## src/rtl/core_pkg.sv

```systemverilog
// Shared encodings, register constants and FSM state type for multicycle_core.
package core_pkg;

  localparam logic [5:0] OP_SPECIAL = 6'h00;
  localparam logic [5:0] OP_J       = 6'h02;
  localparam logic [5:0] OP_JAL     = 6'h03;
  localparam logic [5:0] OP_BEQ     = 6'h04;
  localparam logic [5:0] OP_BNE     = 6'h05;
  localparam logic [5:0] OP_ADDI    = 6'h08;
  localparam logic [5:0] OP_SLTI    = 6'h0A;
  localparam logic [5:0] OP_LW      = 6'h23;
  localparam logic [5:0] OP_SW      = 6'h2B;

  localparam logic [5:0] FN_HALT = 6'h00;
  localparam logic [5:0] FN_JR   = 6'h08;
  localparam logic [5:0] FN_ADD  = 6'h20;
  localparam logic [5:0] FN_SUB  = 6'h22;
  localparam logic [5:0] FN_AND  = 6'h24;
  localparam logic [5:0] FN_OR   = 6'h25;
  localparam logic [5:0] FN_SLT  = 6'h2A;

  localparam logic [4:0] ZERO = 5'd0;
  localparam logic [4:0] RA   = 5'd31;

  typedef enum logic [2:0] {FETCH, DECODE, EXEC, MEM, WB, HALT} state_t;

  function automatic logic [31:0] sext16(input logic [15:0] v);
    return {{16{v[15]}}, v};
  endfunction

endpackage

```

## src/rtl/core_regfile.sv

```systemverilog
// 32x32 GPR file: two async operand reads, one async debug read, one sync write; r0 reads 0.
module core_regfile
  import core_pkg::*;
(
  input  logic        clk,
  input  logic        rst,
  input  logic [4:0]  ra1,
  input  logic [4:0]  ra2,
  input  logic [4:0]  ra3,
  output logic [31:0] rd1,
  output logic [31:0] rd2,
  output logic [31:0] rd3,
  input  logic        we,
  input  logic [4:0]  wa,
  input  logic [31:0] wd
);

  logic [31:0] regs [0:31];

  // NOTE: this array is flops, not a RAM macro, so it can and must clear on reset.
  always_ff @(posedge clk or posedge rst) begin
    if (rst) begin
      for (int i = 0; i < 32; i++) regs[i] <= '0;
    end else if (we && wa != ZERO) begin
      regs[wa] <= wd;
    end
  end

  assign rd1 = (ra1 == ZERO) ? '0 : regs[ra1];
  assign rd2 = (ra2 == ZERO) ? '0 : regs[ra2];
  assign rd3 = (ra3 == ZERO) ? '0 : regs[ra3];

endmodule

```

## src/rtl/multicycle_core.sv

```systemverilog
// Multicycle MIPS-subset core: FETCH/DECODE/EXEC/MEM/WB sequencing with a req/ack data port.
// Define MULTICYCLE_PERF_CNT_EN to expose cycle/retired counters on dbg_sel=0.
module multicycle_core
  import core_pkg::*;
#(
  parameter int          IMEM_AW  = 10,
  parameter int          DMEM_AW  = 16,
  parameter int unsigned RESET_PC = 0
) (
  input  logic               clk,
  input  logic               rst,
  output logic [IMEM_AW-1:0] i_addr,
  input  logic [31:0]        i_data,
  output logic               d_req,
  output logic               d_we,
  output logic [DMEM_AW-1:0] d_addr,
  output logic [31:0]        d_wdata,
  input  logic               d_ack,
  input  logic [31:0]        d_rdata,
  input  logic [4:0]         dbg_sel,
  output logic [31:0]        dbg_data,
  output logic               halted
);

  state_t             state;
  logic [IMEM_AW-1:0] pc, pc_plus1, next_pc;
  logic [31:0]        ir, op_a, op_b, mdr;
  logic [31:0]        rf_a, rf_b, rf_dbg;
  logic               rf_we;
  logic [4:0]         rf_wa;
  logic [31:0]        rf_wd;
  logic               ex_we, ex_mem, ex_halt;
  logic [4:0]         ex_wa;
  logic [31:0]        ex_wd;
  logic [5:0]         opcode, funct;
  logic [4:0]         rs, rt, rd;
  logic [31:0]        imm_sext, ea;
  logic               unused_ea;

  assign opcode    = ir[31:26];
  assign rs        = ir[25:21];
  assign rt        = ir[20:16];
  assign rd        = ir[15:11];
  assign funct     = ir[5:0];
  assign imm_sext  = sext16(ir[15:0]);
  assign ea        = op_a + imm_sext;
  assign unused_ea = ^{ea[31:DMEM_AW+2], ea[1:0], rs};
  assign pc_plus1  = pc + IMEM_AW'(1);
  assign i_addr    = pc;

  // NOTE: every output gets a default first, so no path through the case can infer a latch.
  always_comb begin
    ex_we   = 1'b0;
    ex_wa   = rd;
    ex_wd   = '0;
    ex_mem  = 1'b0;
    ex_halt = 1'b0;
    next_pc = pc_plus1;
    case (opcode)
      OP_SPECIAL: begin
        case (funct)
          FN_ADD: begin ex_we = 1'b1; ex_wd = op_a + op_b; end
          FN_SUB: begin ex_we = 1'b1; ex_wd = op_a - op_b; end
          FN_AND: begin ex_we = 1'b1; ex_wd = op_a & op_b; end
          FN_OR:  begin ex_we = 1'b1; ex_wd = op_a | op_b; end
          FN_SLT: begin ex_we = 1'b1; ex_wd = {31'b0, $signed(op_a) < $signed(op_b)}; end
          FN_JR:  next_pc = op_a[IMEM_AW-1:0];
          FN_HALT: begin ex_halt = 1'b1; next_pc = pc; end
          default: ;
        endcase
      end
      OP_ADDI: begin ex_we = 1'b1; ex_wa = rt; ex_wd = op_a + imm_sext; end
      OP_SLTI: begin ex_we = 1'b1; ex_wa = rt; ex_wd = {31'b0, $signed(op_a) < $signed(imm_sext)}; end
      OP_BEQ:  if (op_a == op_b) next_pc = pc_plus1 + imm_sext[IMEM_AW-1:0];
      OP_BNE:  if (op_a != op_b) next_pc = pc_plus1 + imm_sext[IMEM_AW-1:0];
      OP_J:    next_pc = ir[IMEM_AW-1:0];
      OP_JAL: begin
        next_pc = ir[IMEM_AW-1:0];
        ex_we   = 1'b1;
        ex_wa   = RA;
        ex_wd   = 32'(pc_plus1);
      end
      OP_LW, OP_SW: ex_mem = 1'b1;
      default: ;
    endcase
  end

  assign rf_we = (state == EXEC && ex_we) || (state == WB);
  assign rf_wa = (state == WB) ? rt  : ex_wa;
  assign rf_wd = (state == WB) ? mdr : ex_wd;

  // Operand ports are addressed from i_data so DECODE can latch operands alongside ir.
  core_regfile u_regfile (
    .clk (clk),
    .rst (rst),
    .ra1 (i_data[25:21]),
    .ra2 (i_data[20:16]),
    .ra3 (dbg_sel),
    .rd1 (rf_a),
    .rd2 (rf_b),
    .rd3 (rf_dbg),
    .we  (rf_we),
    .wa  (rf_wa),
    .wd  (rf_wd)
  );

  // NOTE: sequential state uses non-blocking assignments only, so every register sees pre-edge values.
  always_ff @(posedge clk or posedge rst) begin
    if (rst) begin
      state   <= FETCH;
      pc      <= IMEM_AW'(RESET_PC);
      ir      <= '0;
      op_a    <= '0;
      op_b    <= '0;
      mdr     <= '0;
      d_req   <= 1'b0;
      d_we    <= 1'b0;
      d_addr  <= '0;
      d_wdata <= '0;
      halted  <= 1'b0;
    end else begin
      case (state)
        FETCH: state <= DECODE;
        DECODE: begin
          ir    <= i_data;
          op_a  <= rf_a;
          op_b  <= rf_b;
          state <= EXEC;
        end
        EXEC: begin
          pc <= next_pc;
          if (ex_halt) begin
            state  <= HALT;
            halted <= 1'b1;
          end else if (ex_mem) begin
            state   <= MEM;
            d_req   <= 1'b1;
            d_we    <= (opcode == OP_SW);
            d_addr  <= ea[DMEM_AW+1:2];
            d_wdata <= op_b;
          end else begin
            state <= FETCH;
          end
        end
        MEM: if (d_ack) begin
          d_req <= 1'b0;
          d_we  <= 1'b0;
          mdr   <= d_rdata;
          state <= d_we ? FETCH : WB;
        end
        WB:      state <= FETCH;
        HALT:    state <= HALT;
        default: state <= FETCH;
      endcase
    end
  end

`ifdef MULTICYCLE_PERF_CNT_EN
  logic [31:0] cycle_cnt, retired_cnt;
  logic        retire;

  // An instruction retires on the edge that returns the FSM to FETCH.
  assign retire = (state == EXEC && !ex_mem && !ex_halt) ||
                  (state == MEM && d_ack && d_we) || (state == WB);

  always_ff @(posedge clk or posedge rst) begin
    if (rst) begin
      cycle_cnt   <= '0;
      retired_cnt <= '0;
    end else begin
      if (!halted) cycle_cnt <= cycle_cnt + 32'd1;
      if (retire) retired_cnt <= retired_cnt + 32'd1;
    end
  end

  assign dbg_data = (dbg_sel != ZERO) ? rf_dbg : (halted ? retired_cnt : cycle_cnt);
`else
  assign dbg_data = rf_dbg;
`endif

endmodule

```

## config.mk

```make
export PLATFORM = asap7
export DESIGN_NAME = multicycle_core
export DESIGN_NICKNAME = d
export VERILOG_FILES = /design/src/rtl/core_pkg.sv /design/src/rtl/core_regfile.sv /design/src/rtl/multicycle_core.sv
export SDC_FILE = /design/constraint.sdc
export NUM_CORES = 2
export LEC_CHECK = 0
export BUFFER_PORTS_ARGS = -buffer_cell BUFx2_ASAP7_75t_R
export CORE_AREA = 1 1 61 43.2
export CORNER = BC
export DETAILED_ROUTE_END_ITERATION = 7
export DIE_AREA = 0 0 62 44.2
export PLACE_DENSITY = 0.74
export SETUP_SLACK_MARGIN = 15.0
export SLEW_MARGIN = 15
export SYNTH_ARGS = -nofsm -noshare
export SYNTH_HDL_FRONTEND = slang
export SYNTH_SLANG_ARGS = --single-unit
export TNS_END_PERCENT = 1
```

## constraint.sdc

```tcl
# times in ps, capacitances in fF
create_clock -name clk -period 3550 [get_ports clk]
set_clock_uncertainty 5 [all_clocks]
set_input_delay 887.5 -clock clk [delete_from_list [all_inputs] [get_ports clk]]
set_output_delay 887.5 -clock clk [all_outputs]
set_load 1 [all_outputs]
```

[Word level (Yosys, flattened, before mapping)]
Index checks and enable logic that the tools add are counted.
Storage, ports and cells
  logic and storage cells: 150
  output and inout port bits: 93
  flip-flop bits (word level): 1216
Cells by class
  bitwise operators: 7
  $lt $le $gt $ge: 7
  equality and inequality tests: 25
  reductions and logical operators: 22
  add/subtract/negate cells: 5
  multiplexer cells: 41
Operators by type and width (count)
  1024-bit bitwise mux: 1
  32-bit binary-select mux with 5-bit select: 3
  32-bit 2-to-1 mux: 11
  32-bit demux with 5-bit select: 1
  32-bit one-hot mux with 5 select lines: 1
  32-bit one-hot mux with 4 select lines: 1
  32-bit adder: 2
  6-bit equality test, second input constant: 7
  10-bit one-hot mux with 4 select lines: 1
  32-bit AND: 1
  32-bit equality test: 1
  32-bit by 16-bit < comparator with 1-bit output: 1
  32-bit < comparator: 1
  32-bit != test: 1
  32-bit OR: 1
  32-bit subtractor: 1
  6-bit greater-or-equal comparator, second input constant: 4
  5-bit inverter with 6-bit output: 4
  10-bit 2-to-1 mux: 2
  10-bit one-hot mux with 2 select lines: 1
  6-bit by 4-bit equality test with 1-bit output, second input constant: 3
  5-bit zero test: 3
  3-bit one-hot mux with 5 select lines: 1
  6-bit by 2-bit equality test with 1-bit output, second input constant: 2
  27 further kinds: 52

[Depth between registers and ports, before layout]
  word-level depth: 10
  mapped depth: 18

[By module]
A second synthesis with hierarchy kept.
Unflattened totals
  cells, all modules: 10619
  area, all modules: 1337.832 sq um
Modules (own cells, without submodules)
  core_regfile: cells an instance 8625, times used 1, seq. area each 376.047 sq um, area each 1081.472 sq um
  multicycle_core: cells an instance 1994, times used 1, seq. area each 70.888 sq um, area each 256.360 sq um

[Least setup slack after synthesis]
OpenSTA, ideal clock, no wires.
  path kind: input to output
  from: input dbg_sel[1]
  to: output dbg_data[6]
  arrival: 1070.4 ps
  required time: 2657.5 ps
  path buffers: 4
  setup slack: 1587.1 ps
  cell stages on the path: 8
  path through: BUFx2 -> BUFx2 -> BUFx2 -> BUFx2 -> AO21x1 -> AO221x1 -> OA211x2 -> AO21x1
On the way
  cells in the longest elaborated chain, start to end: 5
Ends and longest elaborated chain
  from (decl): RTL line multicycle_core.sv:20  | input logic [4:0] dbg_sel,
  5-bit inverter with 6-bit output (not written as such): RTL line core_regfile.sv:31  | assign rd3 = (ra3 == ZERO) ? '0 : regs[ra3];
  32-bit binary-select mux with 5-bit select: RTL line core_regfile.sv:31
  32-bit 2-to-1 mux (not written as such) (2 in a row): RTL line core_regfile.sv:31
  32-bit 2-to-1 mux (*): RTL line core_regfile.sv:31
  to (decl): RTL line multicycle_core.sv:21  | output logic [31:0] dbg_data,
Mark *: on every way between the ends. The rest lies on a longest branch, timed or not. The select of a mux whose other input is x is not followed.

[Worst setup path in the final report]
  from: input dbg_sel[1]
  to: output dbg_data[8]
The elaborated chain is that of the path after synthesis.

==> flow_metrics.env <==
export IMPL_hp_class="reg -> reg"
export IMPL_crit_path_end_kind="output port"
export IMPL_gp_congestion=0.6577
export IMPL_max_slew_margin_rel=-0.01944
export IMPL_period_needed_ps=2342
export IMPL_drc=0
export IMPL_power_switching_mw=0.9298
export IMPL_start_kind="input port"
export IMPL_critPathRequiredTime_ps=2658
export IMPL_synthSimpleGateAreaFrac=0.2433
export IMPL_fp_dieH_um=44.20
export IMPL_fin_setup_tns_ps=0
export IMPL_cts_clk_slew_worst_paths_ps=13
export IMPL_cp_slowest_cell="INVx3"
export IMPL_sequentialPowerShare=0.271
export IMPL_coreArea_um2=2525
export IMPL_cpLargestDelayFamily="buffers and inverters"
export IMPL_intPower_mw=1.280
export IMPL_ant_nets=0
export IMPL_rsz0062_at_grt="false"
export IMPL_setup_viol=0
export IMPL_fin_cells=12186
export IMPL_die_w_um=62
export IMPL_hold_buffers=0
export IMPL_violations="slew limit"
export IMPL_num_vias=120745
export IMPL_leakagePower_nw=837.2
export IMPL_reg2reg_from="ir[0]"
export IMPL_p_clk_frac=0.206
export IMPL_synth_xor_area_frac=0.01914
export IMPL_drv_slew=11
export IMPL_ys_ff_latch=1179
export IMPL_route_m4_wl_mm=12.11
export IMPL_synth_warnings=1
export IMPL_insertion_delay_ps=91
export IMPL_fmax_ghz=0.4270
export IMPL_clkSinkCount=1179
export IMPL_wl_m2_mm=13.39
export IMPL_io_pins=165
export IMPL_synth_ff_type="DFFASRHQNx1"
export IMPL_dpl_hpwl_mm=30.43
export IMPL_grt_pass1_wl_mm=67.41
export IMPL_ys_async_sr_fraction=1.000
export IMPL_htreeDepth=2
export IMPL_antenna_cells=0
export IMPL_grt_pass1_vias=97479
export IMPL_cp_buffers_inverters=5
export IMPL_place_ws_ps=1277
export IMPL_overflow=0
export IMPL_worstSetupStartpoint="dbg_sel[1]"
export IMPL_yosys_area_share_adder=0.008366
export IMPL_synth_comb_area_leader="compound AO/OA/AOI/OAI gates"
export IMPL_port_buffers=164
export IMPL_synth_cell_types=45
export IMPL_multi_input_area_um2=813.2
export IMPL_fin_ws_ps=1208
export IMPL_start_util=0.5453
export IMPL_drt_first_pass_iters=7
export IMPL_combinationalPowerShare=0.523
export IMPL_arrival_ps=1449
export IMPL_clock_path_buffers=3
export IMPL_finalCritPeriodShare=0.6597
export IMPL_dp_cells=12065
export IMPL_vdd_ir_drop_max_mv=0.9861
export IMPL_synthCells=11220
export IMPL_cts_buffers_inserted=60
export IMPL_postCtsSetupBuffers=0
export IMPL_num_rows=156
export IMPL_hold_viol_final=0
export IMPL_drt_total_wl_mm=49.43
export IMPL_area_delta_synth_final_pct=3.515
export IMPL_root_buffer="BUFx16f"
export IMPL_ctsResizeCount=0
export IMPL_switching_share=0.4205
export IMPL_layout_drive_gt1_share=0.3081
export IMPL_dieArea_um2=2740
export IMPL_fillerInstances=13056
export IMPL_status="finished with violations"
export IMPL_cpPeakStageDelay_ps=72
export IMPL_grt_max_degree=115
export IMPL_worstPathMaxFanout=91
export IMPL_worstPathCellList="BUFx8 > INVx3 > BUFx6f > BUFx6f > OA211x2 > AO21x1 > AO221x1 > OA211x2 > AO21x1 > BUFx2"
export IMPL_tightest_slew_ps=326.2
export IMPL_synth_compound_area_frac=0.3197
export IMPL_fin_nets=11744
export IMPL_wl_m3_mm=21.13
export IMPL_pwr_density_cell_nw_per_um2=1551
export IMPL_syn_avg_cell_area_um2=0.1227
export IMPL_hp_start="u_regfile.regs[796]"
export IMPL_critPathKind="in -> out"
export IMPL_drt_iter0_drc=4350
export IMPL_avgViaCountPerCell=9.909
export IMPL_grt_total_usage=0.2066
export IMPL_wl_per_cell_um=4.056
export IMPL_seqCellArea_um2=446.9
export IMPL_maxCapViolCount=0
export IMPL_tritoncts="done"
export IMPL_syn_cell_area_um2=1377
export IMPL_ys_seq_area_frac=0.3246
==> logic make-up after synthesis <==
kind of cell | Yosys count
other | 1
adders and majority gates | 85
and+or+nand+nor | 3791
DFF | 1179
AOI/OAI and AO/OA | 4098
xor gates and xnor gates | 164
buffers and inverters | 1902
==> cells in the final DEF, fill, tap and decap left out, types with 283 or more instances in the layout <==
cell	instances
AND2x2	575
AND3x1	283
AO21x1	1336
DFFASRHQNx1	1179
INVx1	762
NAND2x1	1636
NOR2x1	479
OA211x2	1143
OA21x2	875
OR3x1	475
TIEHIx1	1179
==> flip-flops by register name, summed over array words and instances, names as in the netlist <==
signal / count
d_wdata: 32
mdr: 32
op_b: 32
halted: 1
op_a: 32
state: 3
d_req: 1
d_addr: 16
d_we: 1
ir: 27
u_regfile.regs: 992
i_addr: 10
==> worst paths after layout <==
kind	slack (ps)	depth (start not counted)	end
setup / recovery	1208	10	dbg_data[8]
hold / removal	42	1	u_regfile.regs[796]
min in group asynchronous	813	2	u_regfile.regs[325]
max in group asynchronous	2273	7	op_a[24]
hold reg to reg	42	1	u_regfile.regs[796]
setup reg to reg	2977	15	u_regfile.regs[283]
==> metrics by stage <==
step / total power, mW / util / hold WS (ps) / instance area (um2)
final: 2.211 / 0.5645 / 42.19 / 1425
after global routing: 2.247 / 0.5645 / 43.70 / 1425
after CTS: 2.173 / 0.5633 / 41.37 / 1422
after detailed placement: 1.727 / 0.5503 / 40.20 / 1389
after global placement: 1.713 / 0.5497 / 40.88 / 1388
after floorplan: 1.587 / - / 38.48 / 1428
==> power by group through the flow <==
stage	clock, mW	sequential, mW	combinational, mW
global placement	0	0.604	1.11
detailed placement	0	0.605	1.12
finish	0.455	0.600	1.16
CTS	0.450	0.597	1.12
floorplan	0	0.567	1.02
global route	0.465	0.604	1.18
==> synthesized netlist by cell type (199+ instances only) <==
cell type | number | area (um2)
NAND2x1 | 1637 | 143.2
AO21x1 | 1336 | 116.9
DFFASRHQNx1 | 1179 | 446.9
OA211x2 | 1143 | 133.3
BUFx2 | 1095 | 79.83
OA21x2 | 875 | 89.30
INVx1 | 775 | 33.90
AND2x2 | 575 | 50.30
NOR2x1 | 479 | 41.90
OR3x1 | 476 | 41.64
AND3x1 | 288 | 25.19
OR2x2 | 199 | 17.41
==> cell type report <==
cell class              count  share of cell area
clock buffers              84             0.02115
clock inverters            27            0.002005
inverters                 775             0.02400
multi-input cells        8138              0.5706
flip-flops and latches   1179              0.3136
well taps                 470            0.009616
tie cells                1179             0.03618
repair buffers            334             0.02288
==> routing by layer <==
metal	GRT usage	share of wire
M4	0.1344	0.24
M2	0.4597	0.27
M3	0.3717	0.43
M6	0.01010	0.0085
M5	0.05606	0.047
M7	0.001589	0.0011
(Power assumes the default switching activity.)
